## src/rtl/pipeline_flush_unit.sv

```systemverilog
// pipeline_flush_unit
//   Owns the fetch PC and the IF/ID pipeline register of the 5-stage RISC-V
//   core. It resolves EX control-hazard flushes and ID load-use stalls, and it
//   counts both kinds of event.
//   Per-edge priority is flush > stall > advance.
//
// Ports:
//   clk              core clock, rising edge
//   rst_n            asynchronous active-low reset
//   Cr_pipeline_stop flush request from EX (combinational, valid each cycle)
//   ex_redirect_pc   branch/jump target from EX, qualified by Cr_pipeline_stop
//   Dr_stall         load-use stall request from ID
//   if_inst          instruction read combinationally from IROM at pc
//   pc               current fetch PC
//   id_pc, id_pc4    PC (and PC+4) of the instruction held in ID
//   id_inst          instruction held in ID
//   id_valid         1 = real instruction in ID, 0 = bubble
//   idex_flush       ID/EX loads a bubble at the next edge (combinational)
//   flush_cnt        accepted flushes, saturating
//   stall_cnt        stall cycles, saturating
module pipeline_flush_unit #(
    parameter logic [31:0] PC_RESET = 32'h0000_0000,
    parameter logic [31:0] NOP_INST = 32'h0000_0013,
    parameter int          CNT_W    = 32
) (
    input  logic             clk,
    input  logic             rst_n,
    input  logic             Cr_pipeline_stop,
    input  logic [31:0]      ex_redirect_pc,
    input  logic             Dr_stall,
    input  logic [31:0]      if_inst,
    output logic [31:0]      pc,
    output logic [31:0]      id_pc,
    output logic [31:0]      id_pc4,
    output logic [31:0]      id_inst,
    output logic             id_valid,
    output logic             idex_flush,
    output logic [CNT_W-1:0] flush_cnt,
    output logic [CNT_W-1:0] stall_cnt
);

    typedef enum logic {RUN, FLUSHED} state_t;

    state_t      state;
    logic        eff_flush;
    logic [31:0] pc_plus4;

    // Event counters stick at all-ones instead of wrapping.
    function automatic logic [CNT_W-1:0] sat_inc(input logic [CNT_W-1:0] v);
        return (&v) ? v : v + CNT_W'(1);
    endfunction

    // In FLUSHED, EX holds the bubble injected by the previous flush, so a
    // request seen there is stale and must be ignored.
    assign eff_flush  = Cr_pipeline_stop & (state == RUN);
    assign idex_flush = rst_n & (eff_flush | Dr_stall);
    assign pc_plus4   = pc + 32'd4;

    // Fetch / IF-ID stage boundary
    always_ff @(posedge clk or negedge rst_n) begin
        if (!rst_n) begin
            pc        <= PC_RESET;
            id_pc     <= 32'd0;
            id_pc4    <= 32'd0;
            id_inst   <= NOP_INST;
            id_valid  <= 1'b0;
            flush_cnt <= '0;
            stall_cnt <= '0;
            state     <= RUN;
        end else if (eff_flush) begin
            // The redirect target is the only use of ex_redirect_pc, so an
            // unqualified (possibly X) target never reaches pc.
            pc        <= {ex_redirect_pc[31:2], 2'b00};
            id_inst   <= NOP_INST;
            id_valid  <= 1'b0;
            flush_cnt <= sat_inc(flush_cnt);
            state     <= FLUSHED;
        end else if (Dr_stall) begin
            stall_cnt <= sat_inc(stall_cnt);
            state     <= RUN;
        end else begin
            pc       <= pc_plus4;
            id_pc    <= pc;
            id_pc4   <= pc_plus4;
            id_inst  <= if_inst;
            id_valid <= 1'b1;
            state    <= RUN;
        end
    end

endmodule

```

## config.mk

```make
export PLATFORM = asap7
export DESIGN_NAME = pipeline_flush_unit
export DESIGN_NICKNAME = d
export VERILOG_FILES = /design/src/rtl/pipeline_flush_unit.sv
export SDC_FILE = /design/constraint.sdc
export NUM_CORES = 1
export LEC_CHECK = 0
export BUFFER_PORTS_ARGS = -buffer_cell BUFx2_ASAP7_75t_R
export CORE_MARGIN = 1
export CORE_UTILIZATION = 54
export CORNER = TC
export CTS_CLUSTER_SIZE = 12
export DETAILED_ROUTE_END_ITERATION = 8
export GPL_ROUTABILITY_DRIVEN = 0
export HOLD_SLACK_MARGIN = 3.0
export PLACE_DENSITY = 0.9
export SYNTH_ARGS = -nofsm -noshare
export SYNTH_HDL_FRONTEND = slang
export SYNTH_SLANG_ARGS = --single-unit
```

## constraint.sdc

```tcl
# times in ps, capacitances in fF
create_clock -name clk -period 1020 [get_ports clk]
set_clock_uncertainty 5 [all_clocks]
set_input_delay 306 -clock clk [delete_from_list [all_inputs] [get_ports clk]]
set_output_delay 306 -clock clk [all_outputs]
set_load 2 [all_outputs]
```

==> results.sh, run 1 <==
export IMPL_status="completed"
export IMPL_combPwrFrac=0.307
export IMPL_cp_slowest_cell="AND2x2"
export IMPL_die_x_um=18.3
export IMPL_wl_m4_um=433
export IMPL_drt_m2_wl_um=1050
export IMPL_seq_area_frac_synth=0.494
export IMPL_drc_errors=0
export IMPL_drv_slew=0
export IMPL_crit_family="buffers and inverters"
export IMPL_yosys_area_top_type="DFFASRHQNx1"
export IMPL_wl_m3_um=1540
export IMPL_grt_max_degree=101
export IMPL_vias=10800
export IMPL_p_leak_nw=123
export IMPL_postRouteWirelength_um=3190
export IMPL_finalCritPeriodShare=0.747
export IMPL_power_switching_fraction=0.356
export IMPL_cts_made_buffers=17
export IMPL_max_stage_delay_ps=52
export IMPL_cts_resized=0
export IMPL_drive_above_1_share=0.366
export IMPL_clock_fmax_mhz=1310
export IMPL_critPathLaunchType="primary input"
export IMPL_htreeDepth=4
export IMPL_cts_hold_buffers_added=0
export IMPL_path_cells="BUFx5 > AND2x2 > BUFx2"
export IMPL_grt_overflow_total=0
export IMPL_crit_required_ps=709
export IMPL_post_place_ws_ps=250
export IMPL_netlist_instances=1012
export IMPL_worst_pin_slew_ps=230
export IMPL_cts_root_buf="BUFx4"
export IMPL_clockBufferDepth=2
export IMPL_power_mw=0.593
export IMPL_final_nets=1494
export IMPL_finalSetupViolCount=0
export IMPL_post_drt_via_cell_ratio=6.92
export IMPL_hold_path_class="reg2reg"
export IMPL_maxCapViolCount=0
export IMPL_period_minus_slack_ps=762
export IMPL_intPower_mw=0.382
export IMPL_dr_pass1_iters=4
export IMPL_yosysWarningCount=1
export IMPL_syn_to_final_growth_pct=22.7
export IMPL_io_pins=262
export IMPL_wl_per_cell_um=2.04
export IMPL_endpoint_kind="primary output"
export IMPL_postSynthAreaPerCell_um2=0.142
export IMPL_synth_cell_type_count=33
export IMPL_ir_drop_uv=1470
export IMPL_first_iter_violations=348
export IMPL_ys_flop_type="DFFASRHQNx1"
export IMPL_cp_max_fo=90
export IMPL_cts_clk_slew_worst_paths_ps=17
export IMPL_fill_cells=1302
export IMPL_antenna_cells=0
export IMPL_dpl_hpwl_um=2320
export IMPL_ys_ff_latch=188
export IMPL_drtAntennaViolNets=0
export IMPL_switchingPower_mw=0.211
export IMPL_yosysTopAreaCellShare=0.494
export IMPL_grt_pass1_wl_um=5030
export IMPL_powerDensity_nw_per_um2=3350
export IMPL_core_um2=264
export IMPL_rows=60
export IMPL_slew_headroom=0.282
export IMPL_highest_layer="M5"
export IMPL_die_area_um2=336
export IMPL_die_h_um=18.3
export IMPL_worstSkewPairLatency_ps=87
export IMPL_grt_pass1_vias=9919
export IMPL_setup_ws_ps=258
export IMPL_worst_ep_arrival_time_ps=451
export IMPL_grt_total_usage=0.113
export IMPL_cts_setup_buffers=0
export IMPL_rsz0062_at_grt="no"
export IMPL_setup_tns_ps=0
export IMPL_io_buffer_count=253
export IMPL_worstSetupPathType="in2out"
export IMPL_pwr_share_seq=0.410
export IMPL_synthArstFlopShare=1.00
export IMPL_cts_tree="done"
export IMPL_final_hold_viol_count=0
export IMPL_start_util=0.546
export IMPL_synthesis_area_um2=144
export IMPL_cp_num_buf_inv=2
export IMPL_p_clk_frac=0.283
export IMPL_cts_sinks=188
export IMPL_synth_area_leaders="DFFASRHQNx1, XNOR2x2, INVx1"
-- cell type report --
cell class,instances,area (um^2),share of cell area
Tie cell,194,8.49,0.0480
Clock inverter,12,1.94,0.0110
Clock buffer,20,3.59,0.0203
Sequential cell,188,71.3,0.403
Timing Repair Buffer,259,19.4,0.110
Inverter,194,8.49,0.0480
Multi-Input combinational cell,572,60.2,0.340
Tap cell,120,3.50,0.0198
-- kinds of logic after synthesis --
group                  Yosys count  synth area share
other                            2          0.000607
AO/OA/AOI/OAI                  195             0.146
flip-flops                     188             0.494
AND/OR/NAND/NOR                319             0.208
buffers and inverters          250            0.0875
XOR/XNOR                        58            0.0645
-- synth_stat cells (2+ instances only) --
cell type,n
OR3x1,39
AO31x2,2
OR4x1,53
NAND2x1,10
XNOR2x2,56
AND2x2,80
AOI21x1,16
XOR2x2,2
AND4x1,8
NOR3x1,7
AO22x1,6
OR5x1,15
AOI22x1,2
AND3x1,36
OAI21x1,28
OA211x2,10
BUFx2,53
DFFASRHQNx1,188
NOR2x1,29
AO221x1,8
BUFx3,3
INVx1,194
AO32x1,6
AO21x1,70
NAND3x1,2
OR2x2,39
OA21x2,44
-- per-stage QoR --
| step | instances | hold WS [ps] | area (um^2) | utilization |
|---|---|---|---|---|
| 5_1_grt | 1559 | 53.4 | 177 | 0.670 |
| 4_1_cts | 1558 | 52.0 | 176 | 0.668 |
| 3_3_place_gp | 1526 | 51.8 | 171 | 0.647 |
| 3_5_place_dp | 1526 | 52.6 | 171 | 0.647 |
| 2_1_floorplan | 1204 | 49.8 | 153 | - |
| 6_report | 1559 | 51.6 | 177 | 0.670 |
-- final timing paths --
check | startpoint | to | slack, ps | cells past startpoint
min in group asynchronous | rst_n | id_pc[20] | 228 | 1
hold reg to reg | id_pc4[25] | id_pc4[25] | 52 | 1
setup reg to reg | state | pc[15] | 520 | 6
hold / removal | id_pc4[25] | id_pc4[25] | 52 | 1
setup / recovery | rst_n | idex_flush | 258 | 3
max in group asynchronous | rst_n | id_inst[1] | 521 | 3
-- registers in the layout (all words and copies together), names as in the netlist --
| name | cells |
|---|---|
| id_valid | 1 |
| state | 1 |
| stall_cnt | 32 |
| id_inst | 32 |
| id_pc | 30 |
| id_pc4 | 30 |
| flush_cnt | 32 |
| pc | 30 |
-- power groups by stage --
stage	clock network, mW	registers (mW)	logic [mW]
6_report	0.167	0.243	0.182
5_1_grt	0.175	0.245	0.192
4_1_cts	0.169	0.243	0.182
3_5_place_dp	0	0.248	0.182
3_3_place_gp	0	0.246	0.179
2_1_floorplan	0	0.242	0.131
-- layer usage --
layer,track usage,vias to the layer above
M4,0.0395,176
M3,0.222,887
M6,0,0
M2,0.259,5790
M5,0.0380,0
M1,-,3930
M7,0,-
-- cell usage in the layout, fill, tap and decap left out, types with 15 or more instances in the layout --
cell type,instances
BUFx2,255
INVx1,194
DFFASRHQNx1,188
TIEHIx1,188
AND2x2,80
AO21x1,69
XNOR2x2,56
OR4x1,53
OA21x2,44
OR3x1,39
OR2x2,39
AND3x1,36
NOR2x1,29
OAI21x1,28
AOI21x1,16
BUFx10,16
OR5x1,15
(Power assumes the default switching activity.)
==> inputs of run 2 (changes only) <==
==> constraint.sdc (replaced) <==
# times in ps, capacitances in fF
create_clock -name clk -period 790 [get_ports clk]
set_clock_uncertainty 5 [all_clocks]
set_input_delay 237 -clock clk [delete_from_list [all_inputs] [get_ports clk]]
set_output_delay 237 -clock clk [all_outputs]
set_load 2 [all_outputs]
==> run 2 against run 1 <==
Compared with the run above:
- sequential power increased by 29%
- critical path type unchanged
- design area about the same
- global-route usage decreased by 0.087 points
- power increased by 31%
- flip-flop and latch count unchanged
- critical endpoint unchanged
==> results.sh, run 2 (synthesized netlist as in run 1, its figures left out) <==
export IMPL_die_h_um=18.3
export IMPL_powerDensity_nw_per_um2=4390
export IMPL_cts_sinks=188
export IMPL_max_stage_delay_ps=47
export IMPL_most_common_layout_cells="BUFx2, INVx1, DFFASRHQNx1, TIEHIx1, AND2x2"
export IMPL_io_buffer_count=253
export IMPL_period_minus_slack_ps=612
export IMPL_grt_overflow_total=0
export IMPL_maxCapViolCount=0
export IMPL_cts_resized=0
export IMPL_cp_num_buf_inv=2
export IMPL_final_common_cell="BUFx2"
export IMPL_timing_rr_end="stall_cnt[30]"
export IMPL_post_drt_via_cell_ratio=6.94
export IMPL_cts_tree="done"
export IMPL_finalCritPeriodShare=0.775
export IMPL_combPwrFrac=0.301
export IMPL_syn_to_final_growth_pct=22.7
export IMPL_worstRegToRegCells=6
export IMPL_cp_slowest_cell="BUFx5"
export IMPL_power_mw=0.776
export IMPL_final_nets=1497
export IMPL_worstSkewPairLatency_ps=87
export IMPL_r2r_slack_ps=323
export IMPL_start_util=0.546
export IMPL_worstHoldEndpoint="id_pc4[25]"
export IMPL_p_clk_frac=0.294
export IMPL_cts_made_buffers=17
export IMPL_finalSetupViolCount=0
export IMPL_largestRegisters="flush_cnt: 32 flops, id_inst: 32 flops, stall_cnt: 32 flops"
export IMPL_worstSetupPathType="in2out"
export IMPL_dpl_hpwl_um=2340
export IMPL_grt_pass1_vias=9882
export IMPL_pwr_share_seq=0.405
export IMPL_final_hold_viol_count=0
export IMPL_drive_above_1_share=0.368
export IMPL_path_cells="BUFx5 > AND2x2 > BUFx2"
export IMPL_worst_pin_slew_ps=236
export IMPL_status="completed"
export IMPL_core_um2=264
export IMPL_antenna_cells=0
export IMPL_grt_pass1_wl_um=4990
export IMPL_critPathLaunchType="primary input"
export IMPL_hold_path_class="reg2reg"
export IMPL_drv_slew=0
export IMPL_cts_clk_slew_worst_paths_ps=18
export IMPL_clockBufferDepth=2
export IMPL_drtAntennaViolNets=0
export IMPL_dr_pass1_iters=4
export IMPL_endpoint_kind="primary output"
export IMPL_clock_fmax_mhz=1630
export IMPL_rsz0062_at_grt="no"
export IMPL_crit_required_ps=548
export IMPL_switchingPower_mw=0.276
export IMPL_wl_per_cell_um=2.03
export IMPL_grt_total_usage=0.112
export IMPL_die_area_um2=336
export IMPL_vias=10800
export IMPL_p_leak_nw=123
export IMPL_slew_headroom=0.261
export IMPL_ir_drop_uv=2430
export IMPL_rows=60
export IMPL_die_x_um=18.3
export IMPL_first_iter_violations=304
export IMPL_worst_ep_arrival_time_ps=370
export IMPL_min_from="id_pc4[25]"
export IMPL_crit_family="buffers and inverters"
export IMPL_grt_max_degree=69
export IMPL_postRouteWirelength_um=3170
export IMPL_cp_max_fo=64
export IMPL_fill_cells=1310
export IMPL_intPower_mw=0.500
export IMPL_htreeDepth=4
export IMPL_cts_hold_buffers_added=0
export IMPL_wl_m4_um=412
export IMPL_setup_tns_ps=0
export IMPL_power_switching_fraction=0.355
export IMPL_cts_root_buf="BUFx4"
export IMPL_drc_errors=0
export IMPL_cts_setup_buffers=0
export IMPL_drt_m2_wl_um=1050
export IMPL_min_path_cells=1
export IMPL_io_pins=262
export IMPL_highest_layer="M5"
export IMPL_wl_m3_um=1560
export IMPL_r2r_start="state"
-- run 2: changes by cell type in the layout (fill, tap and decap cells not counted), sizes merged --
cell / delta
BUF: +3
CKINVDC: -1
INV: +1
-- run 2: worst max path at each step --
stage | from | end | slack, ps | cells after the start
3_5_place_dp | Cr_pipeline_stop | idex_flush | 183 | 4
3_3_place_gp | Cr_pipeline_stop | idex_flush | 183 | 4
4_1_cts | Cr_pipeline_stop | idex_flush | 182 | 4
6_report | rst_n | idex_flush | 178 | 3
5_1_grt | rst_n | idex_flush | 171 | 3
2_1_floorplan | Cr_pipeline_stop | idex_flush | 175 | 5
-- run 2: final cells by class --
type | count | area (um^2) | share of cell area
clock buffer | 20 | 3.79 | 0.0214
clock inverter | 12 | 1.85 | 0.0105
inverter | 194 | 8.49 | 0.0480
multi-input combinational | 572 | 60.2 | 0.340
sequential | 188 | 71.3 | 0.403
tap | 120 | 3.50 | 0.0198
tie | 194 | 8.49 | 0.0480
timing repair buffer | 262 | 19.3 | 0.109
-- run 2: per-stage QoR --
step                area, um^2  setup slack (ps)  hold WS, ps  std cells   util
floorplan                  153               175         49.8       1204      -
global placement           171               183         51.5       1530  0.648
detailed placement         171               183         52.4       1530  0.648
CTS                        177               182         51.9       1562  0.669
global route               177               171         53.3       1562  0.669
finish                     177               178         51.5       1562  0.669
-- run 2: worst reg2reg max path: stages, from the launching register on --
cell	delay, ps
DFFASRHQNx1	122
NAND2x1	56
BUFx3	55
AND2x2	48
OA31x2	82
AND4x1	52
XNOR2x2	29
-- run 2: per-layer routing --
layer  up-vias  GRT usage
M6           0          0
M2        5811      0.259
M1        3936          -
M7           -          0
M4         174     0.0348
M5           0     0.0351
M3         914      0.224
-- run 2: power by group through the flow --
stage	Combinational, mW	Clock [mW]	Sequential, mW
after floorplan	0.169	0	0.312
after global placement	0.231	0	0.318
after detailed placement	0.234	0	0.320
after CTS	0.235	0.230	0.314
after global routing	0.246	0.237	0.317
final	0.234	0.228	0.314
==> inputs of run 3 (changes only) <==
--- a/config.mk
+++ b/config.mk
@@ -7,13 +7,13 @@
 export LEC_CHECK = 0
 export BUFFER_PORTS_ARGS = -buffer_cell BUFx2_ASAP7_75t_R
 export CORE_MARGIN = 1
-export CORE_UTILIZATION = 54
+export CORE_UTILIZATION = 50
 export CORNER = TC
 export CTS_CLUSTER_SIZE = 12
 export DETAILED_ROUTE_END_ITERATION = 8
 export GPL_ROUTABILITY_DRIVEN = 0
 export HOLD_SLACK_MARGIN = 3.0
-export PLACE_DENSITY = 0.9
+export PLACE_DENSITY = 0.88
 export SYNTH_ARGS = -nofsm -noshare
 export SYNTH_HDL_FRONTEND = slang
 export SYNTH_SLANG_ARGS = --single-unit
==> constraint.sdc (replaced) <==
# times in ps, capacitances in fF
create_clock -name clk -period 540 [get_ports clk]
set_clock_uncertainty 5 [all_clocks]
set_input_delay 162 -clock clk [delete_from_list [all_inputs] [get_ports clk]]
set_output_delay 162 -clock clk [all_outputs]
set_load 2 [all_outputs]
==> run 3 against run 2 <==
Compared with the run above:
- register-to-register slack worse by 210 ps
- routed wire length up 3.8%
- sequential share of layout area about the same
- global-route usage down 0.25 points
- count of clock-buffer cells in the layout unchanged
- sequential power up 46%
- via count up 0.79%
- design area about the same
- worst hold slack about the same
- non-clock buffer count up 4
- largest power group unchanged
==> results.sh, run 3 (synthesized netlist as in run 1, its figures left out) <==
export IMPL_final_core_util=0.626
export IMPL_p_leak_nw=123
export IMPL_die_x_um=19.0
export IMPL_post_drt_via_cell_ratio=6.96
export IMPL_p_clk_frac=0.281
export IMPL_grt_max_degree=87
export IMPL_vias=10900
export IMPL_rows=62
export IMPL_dpl_hpwl_um=2420
export IMPL_grt_pass1_wl_um=5130
export IMPL_pwr_share_seq=0.410
export IMPL_finalCritPeriodShare=0.851
export IMPL_io_buffer_count=253
export IMPL_dr_pass1_iters=6
export IMPL_final_hold_viol_count=0
export IMPL_setup_tns_ps=0
export IMPL_grt_total_usage=0.109
export IMPL_cts_root_buf="BUFx4"
export IMPL_grt_overflow_total=0
export IMPL_multi_input_area_um2=60.2
export IMPL_wl_m4_um=431
export IMPL_ir_drop_uv=2530
export IMPL_drtAntennaViolNets=0
export IMPL_status="completed"
export IMPL_finalSetupViolCount=0
export IMPL_post_place_ws_ps=67.8
export IMPL_final_nets=1501
export IMPL_cts_made_buffers=17
export IMPL_worstSkewPairLatency_ps=88
export IMPL_crit_required_ps=373
export IMPL_cp_max_fo=20
export IMPL_cts_sinks=188
export IMPL_final_common_cell="BUFx2"
export IMPL_clockBufferDepth=2
export IMPL_start_util=0.510
export IMPL_setup_ws_ps=80.2
export IMPL_syn_to_final_growth_pct=22.8
export IMPL_intPower_mw=0.727
export IMPL_postRouteWirelength_um=3300
export IMPL_cts_clk_slew_worst_paths_ps=19
export IMPL_core_um2=283
export IMPL_cts_resized=0
export IMPL_wl_m3_um=1610
export IMPL_drc_errors=0
export IMPL_rsz0062_at_grt="no"
export IMPL_cts_hold_buffers_added=0
export IMPL_slew_headroom=0.281
export IMPL_worst_ep_arrival_time_ps=293
export IMPL_most_common_layout_cells="BUFx2, INVx1, DFFASRHQNx1, TIEHIx1, AND2x2"
export IMPL_drt_m2_wl_um=1090
export IMPL_grt_pass1_vias=10100
export IMPL_worst_pin_slew_ps=230
export IMPL_wl_per_cell_um=2.10
export IMPL_regArea_um2=71.3
export IMPL_cts_tree="done"
export IMPL_die_area_um2=360
export IMPL_critPathLaunchType="primary input"
export IMPL_antenna_cells=0
export IMPL_die_h_um=19.0
export IMPL_hold_slack_ps=51.5
export IMPL_drv_slew=0
export IMPL_period_minus_slack_ps=460
export IMPL_first_iter_violations=257
export IMPL_power_switching_fraction=0.351
export IMPL_largestRegisters="flush_cnt: 32 flops, id_inst: 32 flops, stall_cnt: 32 flops"
export IMPL_worstSetupPathType="in2out"
export IMPL_switchingPower_mw=0.393
export IMPL_io_pins=262
export IMPL_maxCapViolCount=0
export IMPL_fill_cells=1368
export IMPL_combPwrFrac=0.309
export IMPL_drive_above_1_share=0.368
export IMPL_htreeDepth=4
export IMPL_endpoint_kind="primary output"
export IMPL_clock_fmax_mhz=2170
export IMPL_power_mw=1.12
export IMPL_cts_setup_buffers=0
export IMPL_powerDensity_nw_per_um2=6330
export IMPL_hold_path_class="reg2reg"
run 3: through the flow:
step / cells / area (um^2)
2_1_floorplan: 1204 / 153
3_3_place_gp: 1538 / 172
3_5_place_dp: 1538 / 172
4_1_cts: 1568 / 177
5_1_grt: 1568 / 177
6_report: 1568 / 177
run 3: worst paths after layout:
kind | end | slack [ps] | start | depth (start not counted)
worst max-delay path | idex_flush | 80 | Cr_pipeline_stop | 4
worst min-delay path | id_pc4[20] | 51 | id_pc4[20] | 1
worst max register to register | id_pc4[31] | 113 | pc[5] | 6
worst min register to register | id_pc4[20] | 51 | id_pc4[20] | 1
max in group asynchronous | id_inst[0] | 260 | rst_n | 2
min in group asynchronous | id_pc[19] | 72 | rst_n | 1
run 3: metal layers:
metal	GRT usage	share of wire	vias up
M2	0.240	0.33	5877
M4	0.0394	0.13	172
M5	0.0368	0.050	0
M3	0.222	0.49	930
M7	0	0	-
M6	0	0	0
M1	-	-	3942
run 3: cell type report:
cell class,count,share of cell area
multi-input combinational,572,0.340
inverter,194,0.0479
sequential,188,0.403
timing repair buffer,266,0.112
tap,124,0.0204
tie,194,0.0479
clock buffer,20,0.0214
clock inverter,10,0.00815
run 3: worst max-delay path, cell delays in order:
cell    delay (ps)
BUFx2           43
AO21x2          38
AND2x2          20
BUFx2           21
run 3: power by group through the flow:
stage / clock (mW) / sequential, mW / combinational [mW]
2_1_floorplan: 0 / 0.456 / 0.247
3_3_place_gp: 0 / 0.465 / 0.342
3_5_place_dp: 0 / 0.467 / 0.346
4_1_cts: 0.317 / 0.459 / 0.348
5_1_grt: 0.328 / 0.463 / 0.363
6_report: 0.315 / 0.459 / 0.346
